==> src/rtl/lsu_mem_port.sv <==
// lsu_mem_port: load/store unit on the data-memory side of execute.
//
// Takes a memory op from the decoder (mem_opcode, mem_unsigned), the ALU address and the rs2
// store data. It runs one request/acknowledge transaction on the data bus with byte-lane
// steering, then pulses done, with sign/zero-extended load data for loads.
//
// Ports:
//   i_clk, i_rst         rising-edge clock, synchronous active-high reset
//   i_start              launch an op (sampled only when idle)
//   i_mem_opcode[2:0]    [2] load/store, [1:0] byte/half/word/no-access
//   i_mem_unsigned       zero-extend load data
//   i_addr, i_wdata      byte address, store data
//   o_busy               not idle
//   o_done               one-cycle completion pulse
//   o_rdata              extended load data, held until the next completed load
//   o_rdata_valid        pulses with done for completed loads
//   o_misalign           pulses with done for a rejected misaligned op
//   o_err                pulses with done on bus timeout
//   o_bus_*              data-bus request side (req, we, word addr, byte enables, wdata)
//   i_bus_ack            bus completion (only honoured while requesting)
//   i_bus_rdata          read word, valid with i_bus_ack
//
// Optional feature macro: LSU_BUS_TIMEOUT_EN. When it is defined, a request that waits
// TIMEOUT_CYCLES cycles without an ack ends with err. Otherwise the unit waits indefinitely
// and o_err stays 0.
module lsu_mem_port #(
    parameter int unsigned TIMEOUT_CYCLES = 255
) (
    input  logic        i_clk,
    input  logic        i_rst,
    input  logic        i_start,
    input  logic [2:0]  i_mem_opcode,
    input  logic        i_mem_unsigned,
    input  logic [31:0] i_addr,
    input  logic [31:0] i_wdata,
    output logic        o_busy,
    output logic        o_done,
    output logic [31:0] o_rdata,
    output logic        o_rdata_valid,
    output logic        o_misalign,
    output logic        o_err,
    output logic        o_bus_req,
    output logic        o_bus_we,
    output logic [31:0] o_bus_addr,
    output logic [3:0]  o_bus_be,
    output logic [31:0] o_bus_wdata,
    input  logic        i_bus_ack,
    input  logic [31:0] i_bus_rdata
);

    typedef enum logic [1:0] {
        StIdle = 2'd0,
        StReq  = 2'd1,
        StDone = 2'd2
    } state_e;

    // A zero timeout would expire before the bus could ever answer.
    if (TIMEOUT_CYCLES == 0) begin : g_bad_timeout
        $error("lsu_mem_port: TIMEOUT_CYCLES must be at least 1");
    end

    state_e      r_state, w_state_next;
    logic        r_is_load, w_is_load_next;
    logic [1:0]  r_size, w_size_next;
    logic        r_unsigned, w_unsigned_next;
    logic [1:0]  r_lane, w_lane_next;
    logic        r_busy, w_busy_next;
    logic        r_done, w_done_next;
    logic [31:0] r_rdata, w_rdata_next;
    logic        r_rdata_valid, w_rdata_valid_next;
    logic        r_misalign, w_misalign_next;
    logic        r_err, w_err_next;
    logic        r_bus_req, w_bus_req_next;
    logic        r_bus_we, w_bus_we_next;
    logic [31:0] r_bus_addr, w_bus_addr_next;
    logic [3:0]  r_bus_be, w_bus_be_next;
    logic [31:0] r_bus_wdata, w_bus_wdata_next;

    logic        w_misaligned;
    logic [3:0]  w_be;
    logic [31:0] w_wdata_rep;
    logic [31:0] w_load_shift;
    logic [31:0] w_load_ext;
    logic        w_tmo_expired;

`ifdef LSU_BUS_TIMEOUT_EN
    localparam int unsigned CntWidth =
        ($clog2(TIMEOUT_CYCLES + 1) > 8) ? $clog2(TIMEOUT_CYCLES + 1) : 8;

    logic [CntWidth-1:0] r_tmo_cnt;

    assign w_tmo_expired = (r_tmo_cnt == CntWidth'(TIMEOUT_CYCLES));

    // Held at zero outside REQ, so every request starts counting from zero.
    always_ff @(posedge i_clk) begin
        if (i_rst || r_state != StReq) begin
            r_tmo_cnt <= '0;
        end else if (!i_bus_ack && !w_tmo_expired) begin
            r_tmo_cnt <= r_tmo_cnt + 1'b1;
        end
    end
`else
    assign w_tmo_expired = 1'b0;
`endif

    // Request-side decode straight from the launch inputs.
    always_comb begin
        w_misaligned = ((i_mem_opcode[1:0] == 2'b01) && i_addr[0]) ||
                       ((i_mem_opcode[1:0] == 2'b10) && (i_addr[1:0] != 2'b00));
        unique case (i_mem_opcode[1:0])
            2'b00: begin
                w_be        = 4'b0001 << i_addr[1:0];
                w_wdata_rep = {4{i_wdata[7:0]}};
            end
            2'b01: begin
                w_be        = 4'b0011 << i_addr[1:0];
                w_wdata_rep = {2{i_wdata[15:0]}};
            end
            default: begin
                w_be        = 4'b1111;
                w_wdata_rep = i_wdata;
            end
        endcase
    end

    // Halves are 2-byte aligned, so the byte-lane shift also right-aligns them.
    always_comb begin
        w_load_shift = i_bus_rdata >> {r_lane, 3'b000};
        unique case (r_size)
            2'b00:   w_load_ext = {{24{~r_unsigned & w_load_shift[7]}}, w_load_shift[7:0]};
            2'b01:   w_load_ext = {{16{~r_unsigned & w_load_shift[15]}}, w_load_shift[15:0]};
            default: w_load_ext = i_bus_rdata;
        endcase
    end

    always_comb begin
        w_state_next       = r_state;
        w_is_load_next     = r_is_load;
        w_size_next        = r_size;
        w_unsigned_next    = r_unsigned;
        w_lane_next        = r_lane;
        w_done_next        = 1'b0;
        w_rdata_next       = r_rdata;
        w_rdata_valid_next = 1'b0;
        w_misalign_next    = 1'b0;
        w_err_next         = 1'b0;
        w_bus_req_next     = r_bus_req;
        w_bus_we_next      = r_bus_we;
        w_bus_addr_next    = r_bus_addr;
        w_bus_be_next      = r_bus_be;
        w_bus_wdata_next   = r_bus_wdata;

        unique case (r_state)
            StIdle: begin
                if (i_start) begin
                    if (i_mem_opcode[1:0] == 2'b11) begin
                        w_state_next = StDone;
                        w_done_next  = 1'b1;
                    end else if (w_misaligned) begin
                        w_state_next    = StDone;
                        w_done_next     = 1'b1;
                        w_misalign_next = 1'b1;
                    end else begin
                        w_state_next     = StReq;
                        w_is_load_next   = i_mem_opcode[2];
                        w_size_next      = i_mem_opcode[1:0];
                        w_unsigned_next  = i_mem_unsigned;
                        w_lane_next      = i_addr[1:0];
                        w_bus_req_next   = 1'b1;
                        w_bus_we_next    = ~i_mem_opcode[2];
                        w_bus_addr_next  = {i_addr[31:2], 2'b00};
                        w_bus_be_next    = w_be;
                        w_bus_wdata_next = w_wdata_rep;
                    end
                end
            end
            StReq: begin
                // An ack in the expiry cycle still completes normally.
                if (i_bus_ack) begin
                    w_state_next   = StDone;
                    w_done_next    = 1'b1;
                    w_bus_req_next = 1'b0;
                    if (r_is_load) begin
                        w_rdata_next       = w_load_ext;
                        w_rdata_valid_next = 1'b1;
                    end
                end else if (w_tmo_expired) begin
                    w_state_next   = StDone;
                    w_done_next    = 1'b1;
                    w_err_next     = 1'b1;
                    w_bus_req_next = 1'b0;
                end
            end
            StDone:  w_state_next = StIdle;
            default: w_state_next = StIdle;
        endcase

        w_busy_next = (w_state_next != StIdle);
    end

    always_ff @(posedge i_clk) begin
        if (i_rst) begin
            r_state       <= StIdle;
            r_is_load     <= 1'b0;
            r_size        <= 2'b00;
            r_unsigned    <= 1'b0;
            r_lane        <= 2'b00;
            r_busy        <= 1'b0;
            r_done        <= 1'b0;
            r_rdata       <= '0;
            r_rdata_valid <= 1'b0;
            r_misalign    <= 1'b0;
            r_err         <= 1'b0;
            r_bus_req     <= 1'b0;
            r_bus_we      <= 1'b0;
            r_bus_addr    <= '0;
            r_bus_be      <= '0;
            r_bus_wdata   <= '0;
        end else begin
            r_state       <= w_state_next;
            r_is_load     <= w_is_load_next;
            r_size        <= w_size_next;
            r_unsigned    <= w_unsigned_next;
            r_lane        <= w_lane_next;
            r_busy        <= w_busy_next;
            r_done        <= w_done_next;
            r_rdata       <= w_rdata_next;
            r_rdata_valid <= w_rdata_valid_next;
            r_misalign    <= w_misalign_next;
            r_err         <= w_err_next;
            r_bus_req     <= w_bus_req_next;
            r_bus_we      <= w_bus_we_next;
            r_bus_addr    <= w_bus_addr_next;
            r_bus_be      <= w_bus_be_next;
            r_bus_wdata   <= w_bus_wdata_next;
        end
    end

    assign o_busy        = r_busy;
    assign o_done        = r_done;
    assign o_rdata       = r_rdata;
    assign o_rdata_valid = r_rdata_valid;
    assign o_misalign    = r_misalign;
    assign o_err         = r_err;
    assign o_bus_req     = r_bus_req;
    assign o_bus_we      = r_bus_we;
    assign o_bus_addr    = r_bus_addr;
    assign o_bus_be      = r_bus_be;
    assign o_bus_wdata   = r_bus_wdata;

endmodule
==> config.mk <==
export PLATFORM = asap7
export DESIGN_NAME = lsu_mem_port
export DESIGN_NICKNAME = d
export VERILOG_FILES = /design/src/rtl/lsu_mem_port.sv
export SDC_FILE = /design/constraint.sdc
export NUM_CORES = 1
export LEC_CHECK = 0
export BUFFER_PORTS_ARGS = -buffer_cell BUFx2_ASAP7_75t_R
export CAP_MARGIN = 15
export CORE_MARGIN = 2.5
export CORE_UTILIZATION = 50
export CORNER = WC
export DETAILED_ROUTE_END_ITERATION = 16
export PLACE_DENSITY = 0.78
export SLEW_MARGIN = 25
export SYNTH_ARGS = -nofsm -noshare
export SYNTH_HDL_FRONTEND = slang
export SYNTH_SLANG_ARGS = --single-unit
==> constraint.sdc <==
# times in ps, capacitances in fF
create_clock -name i_clk -period 783 [get_ports i_clk]
set_input_delay 78.3 -clock i_clk [delete_from_list [all_inputs] [get_ports i_clk]]
set_output_delay 78.3 -clock i_clk [all_outputs]
set_load 0.5 [all_outputs]
==> summary.txt, run 1 <==
# H-tree levels -> 3
DP Worst Slack -> 206 ps
Buffers on Ports -> 207
WS Path Type -> register to register
core area -> 179 um^2
ant diodes -> 0
Reg power frac -> 50.1%
CTS clk-pin slew, worst paths -> 52 ps
first-pass GRT wire length -> 3.38 mm
Comb pwr share -> 24.9%
mean routed wirelength per cell -> 2.44 um
dominant cell type by area after synthesis -> DFFHQNx1
# hold bufs at CTS -> 0
Vias -> 6728
Clk pwr share -> 25.0%
leakage dissipation -> 1280 nW
Final period util -> 60.9%
final antenna-violating net count -> 0
largest net degree at the start of global routing -> 75
synth top area cells -> DFFHQNx1 35%, OA211x2 11%, BUFx6f 11%, INVx1 6.1%, AO21x1 6.0%
post-route cell area -> 100 um^2
M3 wire len -> 950 um
Relative slew margins -> 39.8%
Yosys reg bits -> 112
# rows -> 49
routed length on M2 -> 775 um
CTS tree -> built
dpl cells -> 931
fraction of layout cells with a size suffix above 1 -> 48.4%
Internal Pwr Total -> 206 uW
CP Launch Type -> register
reg2reg start -> r_size[1]
final setup fails -> 0
setup TNS -> 0 ps
DP Area -> 97.0 um^2
GRT Overall Usage -> 7.76%
Async S/R FF share, synth -> 0%
number of global-route vias before repair -> 6074
Initial Utilization -> 51.7%
final routed DRC violation total -> 0
DR vias/cell -> 7.07
chip height -> 18.6 um
Sw Share -> 30.3%
setup ws final -> 306 ps
WHS Endpoint -> o_rdata[15]
Post-Synthesis Cells -> 750
library cells used by synthesis -> 25
Pwr Density -> 2960 nW/um^2
Die Wd -> 18.6 um
CP arrival -> 552 ps
Post-layout nets -> 952
reg-to-reg critical path endpoint -> o_rdata[1]
max-slew violations -> 0
Post-Layout Cell Count -> 951
routed wire length -> 2.32 mm
I/O pins -> 211
Least-Margin Pin Slew -> 193 ps
final RePlAce weighted congestion -> 0.545
Finished Core Util -> 55.9%
RSZ-0062 raised after global routing -> no
highest layer used for signal routing -> M5
CTS root buffer -> BUFx4
WHS Path Cells -> 3
Worst EP required -> 859 ps
Clk Latency, worst-skew pair -> 103 ps
CP endpoint kind -> register
Peak VDD IR -> 0.00140 V
Clock Skew -> 8.44 ps
Synth top area share -> 35.2%
min Tclk post-route -> 477 ps
Final Hold Viols -> 0
DRT Pass-1 Iters -> 4
total net switching power -> 89.9 uW
Die ar. -> 347 um^2
warnings from Yosys -> 1
worst hold-check path type -> input pin to register
fmax -> 2100 MHz
Resized cells post-CTS -> 0
register area share after synthesis -> 35.2%
Post-CTS Setup Bufs -> 0
area grow syn2layout -> 8.01%
DR iter-0 viols -> 229
max-cap viol count -> 0
M4 wire len -> 426 um
CTS Buf Count -> 9
Synth Area per Inst -> 0.124 um^2
HPWL Detailed -> 1.79 mm
total gr overflow -> 0
R2R depth -> 5
Critical Path Fanout Max -> 34
worst reg2reg setup slack -> 306 ps
top_reg_cell synth -> DFFHQNx1
status -> finished clean
Hold Startpoint -> i_bus_rdata[15]
mapped cell area -> 92.8 um^2
CTS max path bufs -> 2
clk sinks -> 112
==> flip-flops by register name, indices dropped and copies added, names as in the netlist, 2 cells and up <==
signal,flops
o_bus_wdata,32
o_rdata,32
o_bus_addr,30
o_bus_be,4
r_lane,2
r_size,2
r_state,2
==> cell type report <==
| cell class | instances | area (um^2) |
|---|---|---|
| Timing Repair Buffer | 220 | 16.8 |
| Tap cell | 98 | 2.86 |
| Tie cell | 3 | 0.131 |
| Sequential cell | 112 | 32.7 |
| Inverter | 132 | 5.85 |
| Multi-Input combinational cell | 370 | 39.4 |
| Clock inverter | 7 | 1.65 |
| Clock buffer | 9 | 0.919 |
| Fill cell | 971 | 79.1 |
==> cell usage after synthesis, drive strengths merged, types with 2 or more instances <==
cell type / n
BUF: 135
INV: 132
DFFHQN: 112
OA211: 91
AO21: 64
OR3: 58
OA21: 47
AND2: 31
NAND2: 22
AOI211: 16
AO221: 15
AOI221: 8
AND3: 7
AOI21: 4
OR2: 3
NOR2: 2
==> worst max-delay path: stages, from the launching register on <==
cell and delay (ps):
DFFHQNx1 161, INVx1 41, BUFx2 95, OR3x1 65, OA211x2 59, AOI211x1 24
==> metrics by stage <==
step	hold slack, ps	power (mW)
finish	13.2	0.297
detailed placement	84.7	0.228
global placement	85.3	0.226
global route	6.35	0.306
floorplan	82.5	0.225
CTS	7.88	0.297
==> kinds of logic (layout without fill, tap and decap cells) <==
kind of cell / count (synthesis) / after routing / synth area share (%)
simple gates: 123 / 123 / 11.8
flops: 112 / 112 / 35.2
other cells: 1 / 3 / 0.0471
compound gates: 247 / 247 / 30.6
buf+inv: 267 / 368 / 22.3
==> cell usage in the layout, fill, tap and decap left out, types with 2 or more instances in the layout <==
cell type,netlist,routed
CKINVDCx5p33,0,2
INVx1,130,129
INVx3,0,2
AO221x1,15,15
TIELOx1,1,3
OA211x2,91,91
OR3x1,58,58
NAND2x1,21,21
AO21x1,64,64
AOI211x1,16,16
AND2x2,30,30
AOI21x1,4,4
NOR2x1,2,2
AND3x1,6,6
DFFHQNx1,112,112
BUFx4,0,9
OR2x2,3,3
AOI221x1,8,8
INVx6,0,2
BUFx10,0,3
BUFx3,4,2
OA21x2,47,47
BUFx2,62,211
BUFx6f,69,2
==> power by group through the flow <==
stage / clock [mW] / sequential (mW) / combinational [mW]
finish: 0.0743 / 0.149 / 0.0739
global route: 0.0784 / 0.149 / 0.0781
CTS: 0.0750 / 0.149 / 0.0735
detailed placement: 0 / 0.154 / 0.0733
global placement: 0 / 0.154 / 0.0722
floorplan: 0 / 0.153 / 0.0716
==> worst max-delay path by stage <==
stage                                from        endpoint  depth (start not counted)
after floorplan                r_state[1]  o_bus_addr[27]                          7
after global placement    i_mem_opcode[1]     o_bus_be[0]                          6
after detailed placement  i_mem_opcode[1]     o_bus_be[0]                          6
after CTS                       r_size[1]      o_rdata[2]                          5
after global routing            r_size[1]      o_rdata[1]                          5
final                           r_size[1]      o_rdata[1]                          5
==> routing by layer <==
metal | global-route usage [%] | up-vias
M7 | 0 | -
M6 | 0 | 0
M5 | 3.22 | 0
M4 | 6.60 | 109
M3 | 13.4 | 561
M2 | 15.3 | 3414
M1 | - | 2644
No activity file was read; power rests on OpenSTA's default activity.
==> run 2, diff against run 1 <==
clock period = 460 ps   (was 783 ps; I/O delays follow)
==> summary.txt, run 2 (synthesized netlist as in run 1, its figures left out) <==
Buffers on Ports -> 207
Die Wd -> 18.6 um
Finished Core Util -> 56.2%
Worst EP required -> 535 ps
commonest non-fill, non-tap cells in the layout -> 229 x BUFx2, 129 x INVx1, 112 x DFFHQNx1, 91 x OA211x2, 64 x AO21x1
max-cap viol count -> 0
# H-tree levels -> 3
total gr overflow -> 0
largest net degree at the start of global routing -> 50
CP arrival -> 514 ps
FF+latch area -> 32.7 um^2
DR iter-0 viols -> 178
GRT Overall Usage -> 7.92%
Filler cells -> 950
Vias -> 6852
area grow syn2layout -> 8.61%
I/O pins -> 211
# hold bufs at CTS -> 6
final routed DRC violation total -> 0
CTS max path bufs -> 2
clk sinks -> 112
Peak VDD IR -> 0.00167 V
Clk Latency, worst-skew pair -> 102 ps
Final period util -> 95.3%
Comb pwr share -> 25.3%
Internal Pwr Total -> 358 uW
CTS Buf Count -> 9
final antenna-violating net count -> 0
RSZ-0062 raised after global routing -> no
routed wire length -> 2.37 mm
CP endpoint kind -> register
total net switching power -> 147 uW
worst hold-check path type -> input pin to register
number of global-route vias before repair -> 6175
Reg power frac -> 49.8%
first-pass GRT wire length -> 3.46 mm
status -> finished clean
footprint of the multi-input gates -> 39.4 um^2
setup TNS -> 0 ps
Critical Path Fanout Max -> 21
Post-layout nets -> 972
ant diodes -> 0
Post-CTS Setup Bufs -> 0
# rows -> 49
CP Launch Type -> register
HPWL Detailed -> 1.83 mm
Die ar. -> 347 um^2
Clock Skew -> 8.82 ps
DRT Pass-1 Iters -> 4
Sw Share -> 29.1%
Least-Margin Pin Slew -> 196 ps
leakage dissipation -> 1300 nW
Final Hold Viols -> 0
fmax -> 2280 MHz
Pwr Density -> 5020 nW/um^2
Resized cells post-CTS -> 0
CTS root buffer -> BUFx4
Clk pwr share -> 24.9%
fraction of layout cells with a size suffix above 1 -> 49.6%
min Tclk post-route -> 438 ps
mean routed wirelength per cell -> 2.44 um
max-slew violations -> 0
core area -> 179 um^2
Initial Utilization -> 51.7%
CTS tree -> built
final RePlAce weighted congestion -> 0.565
DR vias/cell -> 7.06
chip height -> 18.6 um
WS Path Type -> register to register
CTS clk-pin slew, worst paths -> 50 ps
commonest non-fill, non-tap cell in the layout -> BUFx2
Relative slew margins -> 38.8%
final setup fails -> 0
## run 2: cell types whose count changed in the layout (fill, tap and decap cells not counted), sizes merged
cell	delta
BUF	+22
CKINVDC	-3
INV	+1
## run 2: worst paths after layout
check / start / to / slack (ps) / depth (start not counted)
max: r_lane[1] / o_rdata[5] / 22 / 6
min: i_bus_rdata[4] / o_rdata[4] / 5 / 4
min reg2reg: o_rdata[7] / o_rdata[7] / 85 / 1
max reg2reg: r_lane[1] / o_rdata[5] / 22 / 6
## run 2: stage by stage
| step | cells | instance area, um^2 | total power [mW] | setup slack [ps] | hold WS (ps) |
|---|---|---|---|---|---|
| finish | 971 | 101 | 0.506 | 21.5 | 5.08 |
| detailed placement | 944 | 97.9 | 0.389 | 35.9 | 85.5 |
| floorplan | 752 | 92.9 | 0.382 | 77.4 | 65.2 |
| global placement | 944 | 97.9 | 0.388 | 45.0 | 85.7 |
| global route | 971 | 101 | 0.522 | 11.6 | 1.17 |
| CTS | 966 | 100 | 0.507 | 25.5 | 0.0803 |
## run 2: cell type report
cell class,instances,area share [%]
Timing Repair Buffer,240,17.8
Inverter,132,5.79
Tap cell,98,2.84
Sequential cell,112,32.4
Multi-Input combinational cell,370,39.0
Clock buffer,11,1.23
Clock inverter,5,0.781
Tie cell,3,0.130
## run 2: critical path, stage by stage (launching register included)
cell and delay, ps:
DFFHQNx1 127, BUFx3 79, NAND2x1 23, OA211x2 54
OR3x1 46, OA211x2 59, AOI211x1 23
## run 2: layer usage
metal / track usage [%] / vias up / wire, um
M7: 0 / - / 0
M6: 0 / 0 / 0
M5: 3.73 / 4 / 176
M4: 5.92 / 135 / 427
M3: 13.1 / 553 / 943
M2: 16.7 / 3476 / 819
M1: - / 2684 / -
## run 2: power by group through the flow
stage          Sequential, mW  Clock [mW]  Combinational (mW)
2_1_floorplan           0.260           0               0.121
3_3_place_gp            0.262           0               0.127
3_5_place_dp            0.262           0               0.127
4_1_cts                 0.252       0.127               0.128
5_1_grt                 0.253       0.134               0.135
6_report                0.252       0.126               0.128
==> run 3, diff against run 2 <==
ABC_AREA = 1   (was default)
PLACE_DENSITY = 0.77   (was 0.78)
==> summary.txt, run 3 <==
CTS root buffer -> BUFx4
Synth Area per Inst -> 0.123 um^2
routed wire length -> 2.65 mm
CTS clk-pin slew, worst paths -> 51 ps
Worst EP required -> 538 ps
Final Hold Viols -> 0
CP Launch Type -> register
M4 wire len -> 338 um
DR iter-0 viols -> 146
Post-Synthesis Cells -> 844
top_reg_cell synth -> DFFHQNx1
final routed DRC violation total -> 0
DRT Pass-1 Iters -> 4
chip height -> 19.4 um
Relative slew margins -> 44.6%
Post-layout nets -> 1215
Post-CTS Setup Bufs -> 0
# H-tree levels -> 3
CTS max path bufs -> 2
CTS tree -> built
largest net degree at the start of global routing -> 59
warnings from Yosys -> 1
clk sinks -> 112
RSZ-0062 raised after global routing -> no
Buffers on Ports -> 207
fmax -> 2330 MHz
max-slew violations -> 0
setup TNS -> 0 ps
Clock Skew -> 8.19 ps
Least-Margin Pin Slew -> 177 ps
M3 wire len -> 1.24 mm
HPWL Detailed -> 1.99 mm
Final period util -> 93.5%
Synth top cells by count -> 142 x INVx1, 129 x AOI21x1, 112 x DFFHQNx1, 104 x OAI21x1, 73 x NAND3x1
routed length on M2 -> 900 um
area grow syn2layout -> 23.6%
Peak VDD IR -> 0.00253 V
Initial Utilization -> 51.5%
core area -> 202 um^2
final setup fails -> 0
CTS Buf Count -> 9
Synth top area share -> 31.4%
Pwr Density -> 4090 nW/um^2
max-cap viol count -> 0
DR vias/cell -> 6.62
commonest non-fill, non-tap cells in the layout -> 307 x BUFx2, 140 x INVx1, 129 x AOI21x1, 110 x DFFHQNx1, 104 x OAI21x1
first-pass GRT wire length -> 4.06 mm
total gr overflow -> 0
number of global-route vias before repair -> 7533
Die Wd -> 19.4 um
most numerous cell in the Yosys netlist -> INVx1
status -> finished clean
Critical Path Fanout Max -> 9
min Tclk post-route -> 430 ps
WS Path Type -> register to register
final RePlAce weighted congestion -> 0.563
synth top area cells -> DFFHQNx1 31%, AOI21x1 14%, OAI21x1 12%, NAND3x1 11%, INVx1 6.0%
register area share after synthesis -> 31.4%
GRT Overall Usage -> 8.28%
library cells used by synthesis -> 29
dominant cell type by area after synthesis -> DFFHQNx1
Crit. Startpoint -> r_lane[0]
Clk Latency, worst-skew pair -> 101 ps
final antenna-violating net count -> 0
# rows -> 52
commonest non-fill, non-tap cell in the layout -> BUFx2
Hold Startpoint -> i_bus_rdata[6]
leakage dissipation -> 1540 nW
mean routed wirelength per cell -> 2.17 um
Yosys reg bits -> 112
CP arrival -> 508 ps
Vias -> 8072
Die ar. -> 377 um^2
mapped cell area -> 104 um^2
overall power -> 525 uW
reg2reg start -> r_lane[0]
I/O pins -> 211
CP endpoint kind -> register
fraction of layout cells with a size suffix above 1 -> 35.9%
Async S/R FF share, synth -> 0%
ant diodes -> 0
worst hold-check path type -> input pin to register
==> run 3: changes by cell type after synthesis, sizes merged, moves of 13 or more <==
| cell | previous run | this run |
|---|---|---|
| BUF | 135 | 76 |
| OA211 | 91 | 1 |
| OA21 | 47 | 17 |
| AOI21 | 4 | 129 |
| AO221 | 15 | 0 |
| INV | 132 | 145 |
| OR3 | 58 | 2 |
| AO21 | 64 | 47 |
| NOR2 | 2 | 56 |
| NAND3 | 0 | 74 |
| OAI21 | 1 | 104 |
==> run 3: cell type report <==
cell class | count | area [um^2]
clock inverters | 7 | 1.53
clock buffers | 9 | 0.919
repair buffers | 330 | 25.2
well taps | 104 | 3.03
fillers | 1075 | 73.3
tie cells | 3 | 0.131
inverters | 145 | 6.49
flip-flops and latches | 112 | 32.7
multi-input cells | 510 | 58.4
==> run 3: repair_timing <==
item                                   in CTS  in global routing
hold buffers                               79                 10
setup endpoints to repair                   0                  5
gates resized for setup                     0                  1
endpoints found under the hold margin      60                 10
==> run 3: kinds of logic after synthesis <==
family,share of synthesized area [%]
flip-flops,31.4
AO/OA/AOI/OAI,33.7
other,0.0421
AND/OR/NAND/NOR,22.5
buffers and inverters,12.2
==> run 3: routing by layer <==
layer | global-route usage, % | up-vias | share of wire, %
M6 | 0 | 0 | 0
M3 | 16.1 | 456 | 47
M1 | - | 3254 | -
M5 | 3.44 | 0 | 6.5
M4 | 5.05 | 136 | 13
M2 | 16.0 | 4226 | 34
M7 | 0 | - | 0
==> run 3: power breakdown <==
| part | total, mW | leakage (nW) | internal, mW | switching [mW] |
|---|---|---|---|---|
| Sequential | 0.245 | 292 | 0.241 | 0.00397 |
| Combinational | 0.158 | 1220 | 0.0606 | 0.0960 |
| Clock | 0.122 | 27.3 | 0.0368 | 0.0847 |
==> run 3: per-stage QoR <==
step           hold slack, ps  utilization (%)  cells  setup slack (ps)  area [um^2]
3_3_place_gp             92.0             59.1   1113              54.8          119
3_5_place_dp             91.6             59.2   1115              16.3          119
5_1_grt                 0.457             63.7   1220              17.0          128
4_1_cts                0.0732             63.3   1210              8.03          128
2_1_floorplan            58.7                -    846              72.1          104
6_report                 4.58             63.7   1220              29.9          128
==> run 3: path summary, 6_finish.rpt <==
path / depth (start not counted) / endpoint / slack (ps)
hold reg to reg: 3 / o_bus_wdata[26] / 92
hold / removal: 5 / o_rdata[6] / 5
setup / recovery: 7 / o_rdata[18] / 30
setup reg to reg: 7 / o_rdata[18] / 30
==> run 3: critical path, stage by stage (launching register included) <==
cell and delay, ps:
DFFHQNx2 136, INVx2 45, OAI21x1 26, AOI21x1 35, AOI21x1 51, BUFx3 55
BUFx4f 39, AOI21x1 19
